File: src/rtl/adder_share_arbiter.sv
// Round-robin sharing of one word adder between the ALU (A) and the MAC (B).
// B may issue 2*WIDTH adds, sequenced as a low pass and a carry-chained high pass.
//
// Ports:
//   clock, reset                     rising-edge clock, async active-low reset
//   in_ReqA/in_LeftA/in_RightA/in_CarryA           A request and word operands
//   in_ReqB/in_LongB/in_LeftB/in_RightB/in_CarryB  B request, long select, operands
//   out_AdderLeft/out_AdderRight/out_AdderCarry    drive to the shared word adder
//   in_AdderResult/in_Adder{Carry,Zero,Neg,Overflow} sum and flags from the adder
//   out_DoneA/out_DoneB              one-cycle result-valid pulse to the winner
//   out_Result/out_{Carry,Zero,Neg,Overflow}  registered result and flags
//   out_Busy                         arbiter is not idle
module adder_share_arbiter #(
  parameter int WIDTH = 32
) (
  input  logic               clock,
  input  logic               reset,
  input  logic               in_ReqA,
  input  logic [WIDTH-1:0]   in_LeftA,
  input  logic [WIDTH-1:0]   in_RightA,
  input  logic               in_CarryA,
  input  logic               in_ReqB,
  input  logic               in_LongB,
  input  logic [2*WIDTH-1:0] in_LeftB,
  input  logic [2*WIDTH-1:0] in_RightB,
  input  logic               in_CarryB,
  output logic [WIDTH-1:0]   out_AdderLeft,
  output logic [WIDTH-1:0]   out_AdderRight,
  output logic               out_AdderCarry,
  input  logic [WIDTH-1:0]   in_AdderResult,
  input  logic               in_AdderCarry,
  input  logic               in_AdderZero,
  input  logic               in_AdderNeg,
  input  logic               in_AdderOverflow,
  output logic               out_DoneA,
  output logic               out_DoneB,
  output logic [2*WIDTH-1:0] out_Result,
  output logic               out_Carry,
  output logic               out_Zero,
  output logic               out_Neg,
  output logic               out_Overflow,
  output logic               out_Busy
);

  typedef enum logic [1:0] {
    IDLE,
    LOW,
    HIGH,
    DONE
  } state_t;

  state_t state;
  state_t state_nxt;

  logic owner_b;
  logic prio_b;
  logic grant_b;
  logic low_carry;
  logic low_zero;
  logic long_pass;

  assign long_pass = owner_b && in_LongB;

  always_comb begin
    state_nxt      = state;
    grant_b        = owner_b;
    out_AdderLeft  = '0;
    out_AdderRight = '0;
    out_AdderCarry = 1'b0;
    unique case (state)
      IDLE: begin
        if (in_ReqA || in_ReqB) begin
          grant_b   = (in_ReqA && in_ReqB) ? prio_b : in_ReqB;
          state_nxt = LOW;
        end
      end
      LOW: begin
        if (owner_b) begin
          out_AdderLeft  = in_LeftB[WIDTH-1:0];
          out_AdderRight = in_RightB[WIDTH-1:0];
          out_AdderCarry = in_CarryB;
        end else begin
          out_AdderLeft  = in_LeftA;
          out_AdderRight = in_RightA;
          out_AdderCarry = in_CarryA;
        end
        state_nxt = long_pass ? HIGH : DONE;
      end
      HIGH: begin
        out_AdderLeft  = in_LeftB[2*WIDTH-1:WIDTH];
        out_AdderRight = in_RightB[2*WIDTH-1:WIDTH];
        out_AdderCarry = low_carry;
        state_nxt      = DONE;
      end
      DONE: begin
        state_nxt = IDLE;
      end
      default: begin
        state_nxt = IDLE;
      end
    endcase
  end

  always_ff @(posedge clock or negedge reset) begin
    if (!reset) begin
      state        <= IDLE;
      owner_b      <= 1'b0;
      prio_b       <= 1'b0;
      low_carry    <= 1'b0;
      low_zero     <= 1'b0;
      out_Result   <= '0;
      out_Carry    <= 1'b0;
      out_Zero     <= 1'b0;
      out_Neg      <= 1'b0;
      out_Overflow <= 1'b0;
    end else begin
      state <= state_nxt;
      if (state == IDLE && state_nxt == LOW) begin
        owner_b <= grant_b;
        prio_b  <= !grant_b;
      end
      if (state == LOW) begin
        out_Result[WIDTH-1:0] <= in_AdderResult;
        if (long_pass) begin
          low_carry <= in_AdderCarry;
          low_zero  <= in_AdderZero;
        end else begin
          out_Result[2*WIDTH-1:WIDTH] <= '0;
          out_Carry    <= in_AdderCarry;
          out_Zero     <= in_AdderZero;
          out_Neg      <= in_AdderNeg;
          out_Overflow <= in_AdderOverflow;
        end
      end
      if (state == HIGH) begin
        out_Result[2*WIDTH-1:WIDTH] <= in_AdderResult;
        out_Carry    <= in_AdderCarry;
        out_Zero     <= low_zero && in_AdderZero;
        out_Neg      <= in_AdderNeg;
        out_Overflow <= in_AdderOverflow;
      end
    end
  end

  assign out_DoneA = (state == DONE) && !owner_b;
  assign out_DoneB = (state == DONE) && owner_b;
  assign out_Busy  = (state != IDLE);

endmodule

File: config.mk
export PLATFORM = asap7
export DESIGN_NAME = adder_share_arbiter
export DESIGN_NICKNAME = d
export VERILOG_FILES = /design/src/rtl/adder_share_arbiter.sv
export SDC_FILE = /design/constraint.sdc
export NUM_CORES = 1
export LEC_CHECK = 0
export ABC_AREA = 0
export BUFFER_PORTS_ARGS = -buffer_cell BUFx2_ASAP7_75t_R
export CORE_MARGIN = 1
export CORE_UTILIZATION = 39
export CORNER = BC
export CTS_CLUSTER_DIAMETER = 20
export CTS_CLUSTER_SIZE = 12
export DETAILED_ROUTE_END_ITERATION = 10
export MAX_ROUTING_LAYER = M5
export PLACE_DENSITY_LB_ADDON = 0.1
export SLEW_MARGIN = 20
export SYNTH_ARGS = -nofsm -noshare
export SYNTH_HDL_FRONTEND = slang
export SYNTH_SLANG_ARGS = --single-unit
export TNS_END_PERCENT = 5
File: constraint.sdc
# times in ps, capacitances in fF
create_clock -name clock -period 170 [get_ports clock]
set_input_delay 17 -clock clock [delete_from_list [all_inputs] [get_ports clock]]
set_output_delay 17 -clock clock [all_outputs]
set_load 5 [all_outputs]
==> flow_summary.ini, run 1 <==
[clock_network]
clkLatencyLatePin_ps = 46
max-clock-path-buffers = 2
clock_pin_slew_reported_for_the_worst_setup_and_hold_paths_after_clock_tree_synthesis_ps = 18
root_buffer = BUFx4
cts_buffers = 9
number_of_h_tree_levels = 3
clock_sink_count = 74
cts_tree = built

[synthesis]
synth.cells.most_frequent = 92 x AO21x1, 75 x INVx1, 74 x DFFASRHQNx1, 67 x OR2x2, 66 x OA211x2
ys.warnings.count = 1
syn_area_um2 = 66.92
synthDominantAreaCellType = DFFASRHQNx1
synthDominantCellAreaShare_pct = 41.92
ys_seq_elements = 74
asyncSetResetFlopFracSynth_pct = 100.0
top_cells_by_area_synth = DFFASRHQNx1 42%, AO21x1 12%, OA211x2 12%
post-synth-top-count-cell = AO21x1
synth_cell_type_count = 22
average_footprint_of_a_synthesized_cell_um2 = 0.1289
yosys_most_used_dff = DFFASRHQNx1
part_of_the_yosys_area_used_for_sequential_elements_pct = 41.92
netlist_instances = 519

[worst_setup_path]
timing_worst_setup_path_type = reg -> out
critPathLaunch = owner_b
endpoint_kind = output port
crit_path_start_kind = register
cp.arrival_ps = 212
reg2reg_from = owner_b
crit_required_ps = 153
critical_path_peak_fanout = 12

[timing]
final.setup.tns_ps = -3863
grt_setup_unrepaired = true
worst_slew_margin_rel_pct = 75.29
skew_ps = 2.370
drv_slew = 0
period_needed_ps = 228.7
final_hold_viol_count = 0
hold_ws_ps = 2.626
report.final.setup_viol = 100
actual_transition_at_the_worst_max_transition_pin_ps = 79.06
setup_slack_ps = -58.70
clock.fmax_mhz = 4373
final_min_period_over_clock_period_pct = 134.5

[floorplan]
die_x_um = 15.10
ioPinCount = 371
initial_utilization_pct = 39.51
die_area_um2 = 228.0
core_region_area_um2 = 169.4
num_rows = 48
floorplan.die.height_um = 15.10

[power_and_ir_drop]
power_switching_share_pct = 45.18
p_sw_mw = 3.041
report.power.total_mw = 6.731
power.combinational.fraction_pct = 75.3
ir_worst_vdd_uv = 10190
power_share_of_the_clock_group_pct = 6.5
seqPwrFrac_pct = 18.2
power.internal_mw = 3.690
leakagePower_nw = 62.88
power.density_cell_area_nw_per_um2 = 60390

[drt]
drt_wl_total_um = 2509
drc = 0
drt.antenna.violating_nets = 0
drt-pass1-iter-count = 4
vias_per_cell = 6.529
post_drt_wl_per_cell_um = 2.191
vias = 7476
drtIter0Drc = 202

[finish]
diodes = 0
num-fill-cells = 939
post-route-util_pct = 65.81
number_of_non_filler_instances_in_the_completed_layout = 1145
synthToLayoutAreaGrowth_pct = 66.56
drive_gt1_share_pct = 65.01
finish.net_count = 1279
stdcell_area_um2 = 111.5

[grt]
vias_in_the_first_global_route = 7079
global_route_total_usage_across_every_layer_pct = 16.66
maximum_number_of_pins_on_one_net_before_global_route_repair = 31
overflow = 0
grt_pass1_wl_um = 3710

[place]
placement.cell_area_um2 = 99.68
gp_congestion = 0.7051
place_inst = 1043
dp_worst_setup_slack_ps = -12.18
place.detailed.hpwl_um = 1892
numPortBuffers = 370

[worst_hold_path]
worstHoldPathType = in -> reg
hold_start = in_AdderNeg

[status]
failing_checks = setup timing
status = finished with violations

[job]
max_cap_viol_count = 0
==> routing by layer <==
layer,wire [um],track usage [%]
M2,784,26.85
M3,1144,24.87
M4,355,4.712
M5,225,6.637
M6,0,-
M7,0,-
==> repair_timing <==
item / CTS / global route
pin swaps: 8 / 49
hold buffers: 77 / 0
endpoints found under the hold margin: 95 / 0
setup buffers: 1 / 2
endpoints found under the setup margin: 119 / 129
resized for setup: 101 / 49
cloned: 5 / 1
==> power by group through the flow <==
stage               logic (mW)  registers, mW  clock network (mW)
global placement          4.45           1.24                   0
floorplan                 3.43           1.23                   0
detailed placement        4.48           1.25                   0
global route              5.23           1.24               0.467
finish                    5.07           1.22               0.440
CTS                       4.89           1.23               0.446
==> registers in the layout, summed over array words and instances (netlist names) <==
signal / cells
low_carry: 1
out_Result: 64
out_Neg: 1
prio_b: 1
state: 2
out_Overflow: 1
out_Zero: 1
low_zero: 1
owner_b: 1
out_Carry: 1
==> final cells by class <==
class / instances / area [um^2] / share of cell area (%)
tie cells: 74 / 3.237 / 2.904
clock buffers: 11 / 1.225 / 1.099
multi-input cells: 321 / 31.76 / 28.49
well taps: 96 / 2.799 / 2.511
inverters: 77 / 3.441 / 3.087
repair buffers: 487 / 40.50 / 36.34
flip-flops and latches: 74 / 28.05 / 25.17
clock inverters: 5 / 0.4520 / 0.4055
==> final timing paths <==
check	end	cells after the start	slack, ps
worst max-delay path	out_AdderRight[26]	6	-59
worst max register to register	out_Result[56]	6	-10
worst min-delay path	out_Neg	4	3
worst min register to register	out_Result[35]	2	46
max in group asynchronous	out_Result[39]	4	129
min in group asynchronous	out_Result[0]	4	4
==> logic make-up (layout without fill, tap and decap cells) <==
group / count (synthesis) / count (layout) / share of synthesized area, %
and+or+nand+nor: 112 / 112 / 14.84
other: 1 / 74 / 0.06536
buffers and inverters: 123 / 580 / 11.13
AOI/OAI and AO/OA: 209 / 209 / 32.05
DFF: 74 / 74 / 41.92
==> worst max-delay path: stages, from the launching register on <==
cell	delay [ps]
DFFASRHQNx1	44
BUFx6f	21
BUFx6f	19
OR2x2	17
OA211x2	26
AO21x1	16
BUFx2	19
==> cells in the final DEF, fill, tap and decap left out, types with 4 or more instances in the layout <==
cell type,n
BUFx3,52
OA211x2,66
INVx1,74
AO21x2,32
OR2x2,67
AO32x1,32
BUFx12f,4
BUFx6f,43
DFFASRHQNx1,74
NOR2x1,32
OA21x2,7
BUFx4f,5
INVx4,4
TIEHIx1,74
BUFx2,383
BUFx4,9
AO21x1,70
No activity file was read; power rests on OpenSTA's default activity.
==> run 2, diff against run 1 <==
==> constraint.sdc (replaced) <==
# times in ps, capacitances in fF
create_clock -name clock -period 170 [get_ports clock]
set_input_delay 17 -clock clock [delete_from_list [all_inputs] [get_ports clock]]
set_output_delay 17 -clock clock [all_outputs]
set_load 2 [all_outputs]
==> run 2 against run 1 <==
Effect of this change:
- sequential share of layout area is 0.24 points higher
- global-route usage is 0.37 points higher
- largest cell class unchanged
- clock power is 7.3% higher
- cell count is 0.17% higher
- largest power group unchanged
- the flow still finishes with violations (setup timing)
==> flow_summary.ini, run 2 (synthesis gave the netlist of run 1 again) <==
[place]
place_inst = 1040
placement.cell_area_um2 = 99.04
numPortBuffers = 370
gp_congestion = 0.6515
place.detailed.hpwl_um = 1964

[timing]
drv_slew = 0
grt_setup_unrepaired = true
period_needed_ps = 231.5
report.final.setup_viol = 115
skew_ps = 2.654
setup_slack_ps = -61.49
final_min_period_over_clock_period_pct = 136.2
clock.fmax_mhz = 4320
final_hold_viol_count = 0
actual_transition_at_the_worst_max_transition_pin_ps = 64.59
worst_slew_margin_rel_pct = 79.82

[floorplan]
core_region_area_um2 = 169.4
die_area_um2 = 228.0
die_x_um = 15.10
num_rows = 48
initial_utilization_pct = 39.51
floorplan.die.height_um = 15.10
ioPinCount = 371

[job]
max_cap_viol_count = 0

[finish]
layout_common_cells = 381 x BUFx2, 92 x AO21x1, 78 x BUFx3
number_of_non_filler_instances_in_the_completed_layout = 1147
num-fill-cells = 981
stdcell_area_um2 = 110.4
largest_register_ffs = 64
diodes = 0
synthToLayoutAreaGrowth_pct = 64.97
largest_register = out_Result
finish.net_count = 1281
drive_gt1_share_pct = 62.99
reg_top3 = out_Result (64), state (2)
final_common_cell = BUFx2

[power_and_ir_drop]
leakagePower_nw = 61.58
power.density_cell_area_nw_per_um2 = 53540
power_switching_share_pct = 39.60
power.internal_mw = 3.570
power.combinational.fraction_pct = 71.3
p_sw_mw = 2.341
power_share_of_the_clock_group_pct = 8.0
ir_worst_vdd_uv = 10900
seqPwrFrac_pct = 20.7

[clock_network]
clkLatencyLatePin_ps = 47
cts_buffers = 9
number_of_h_tree_levels = 3
clock_pin_slew_reported_for_the_worst_setup_and_hold_paths_after_clock_tree_synthesis_ps = 18
clock_sink_count = 74
cts_tree = built
root_buffer = BUFx4
max-clock-path-buffers = 2

[worst_setup_path]
crit_path_start_kind = register
endpoint_kind = output port
timing_worst_setup_path_type = reg -> out
critical_path_peak_fanout = 6
cp.arrival_ps = 214
timing.reg2reg.worst_path_depth = 6
crit_required_ps = 153

[drt]
vias = 7564
drt-pass1-iter-count = 4
drt.antenna.violating_nets = 0
drtIter0Drc = 303
drt_wl_total_um = 2563
vias_per_cell = 6.595
post_drt_wl_per_cell_um = 2.235
drc = 0

[grt]
overflow = 0
maximum_number_of_pins_on_one_net_before_global_route_repair = 36
vias_in_the_first_global_route = 7037
grt_pass1_wl_um = 3779
global_route_total_usage_across_every_layer_pct = 17.03

[status]
failing_checks = setup timing
status = finished with violations

[worst_hold_path]
holdPathStages = 4
worstHoldPathType = in -> reg
==> run 2: final timing paths <==
kind | from | to | slack, ps
min in group asynchronous | reset | out_Result[24] | 7
max in group asynchronous | reset | out_Carry | 140
hold reg to reg | out_Result[36] | out_Result[36] | 46
setup reg to reg | state[0] | out_Result[27] | -10
hold / removal | in_ReqB | prio_b | 2
setup / recovery | owner_b | out_AdderRight[30] | -61
==> run 2: per-stage QoR <==
step	setup WS, ps	hold slack [ps]	setup TNS [ps]	util (%)	power [mW]
after global routing	-67.37	0.3442	-4778	65.19	6.095
after CTS	-60.68	1.771	-4049	64.64	5.823
after detailed placement	-8.896	21.61	-492.3	58.48	4.963
after floorplan	0.8535	0.09650	0	-	3.879
final	-61.49	2.464	-4101	65.19	5.911
after global placement	-6.731	21.61	-345.7	58.48	4.929
==> run 2: area by class of cell <==
class | count | area [um^2] | area share (%)
clock buffer | 11 | 1.385 | 1.255
clock inverter | 5 | 0.4228 | 0.3830
inverter | 77 | 3.426 | 3.104
multi-input combinational | 321 | 31.43 | 28.47
sequential | 74 | 28.05 | 25.41
tap | 96 | 2.799 | 2.536
tie | 74 | 3.237 | 2.932
timing repair buffer | 489 | 39.64 | 35.91
==> run 2: repair_timing <==
| action | 4_1_cts | 5_1_grt |
|---|---|---|
| pin swaps | 85 | 44 |
| endpoints found under the setup margin | 118 | 128 |
| hold endpoints to repair | 127 | 0 |
| cloned | 8 | 3 |
| hold buffers | 77 | 0 |
| resized for setup | 92 | 22 |
| setup buffers | 2 | 1 |
==> run 2: power by group through the flow <==
| stage | sequential, mW | combinational [mW] | clock (mW) |
|---|---|---|---|
| 2_1_floorplan | 1.23 | 2.65 | 0 |
| 3_3_place_gp | 1.24 | 3.69 | 0 |
| 3_5_place_dp | 1.24 | 3.72 | 0 |
| 4_1_cts | 1.23 | 4.12 | 0.476 |
| 5_1_grt | 1.24 | 4.36 | 0.496 |
| 6_report | 1.23 | 4.21 | 0.472 |
==> run 2: layer usage <==
metal / up-vias / wire [um] / part of all wire, % / global-route usage, %
M2: 3831 / 787 / 31 / 26.10
M4: 206 / 410 / 16 / 6.722
M7: - / 0 / 0 / -
M3: 765 / 1176 / 46 / 26.02
M6: 0 / 0 / 0 / -
M5: 0 / 189 / 7.4 / 5.500
M1: 2762 / - / - / -
==> run 2: critical path: stages (launching register included) <==
cell	delay, ps
DFFASRHQNx1	51
BUFx6f	22
BUFx6f	17
OR2x2	16
OA211x2	26
AO21x1	18
BUFx3	15
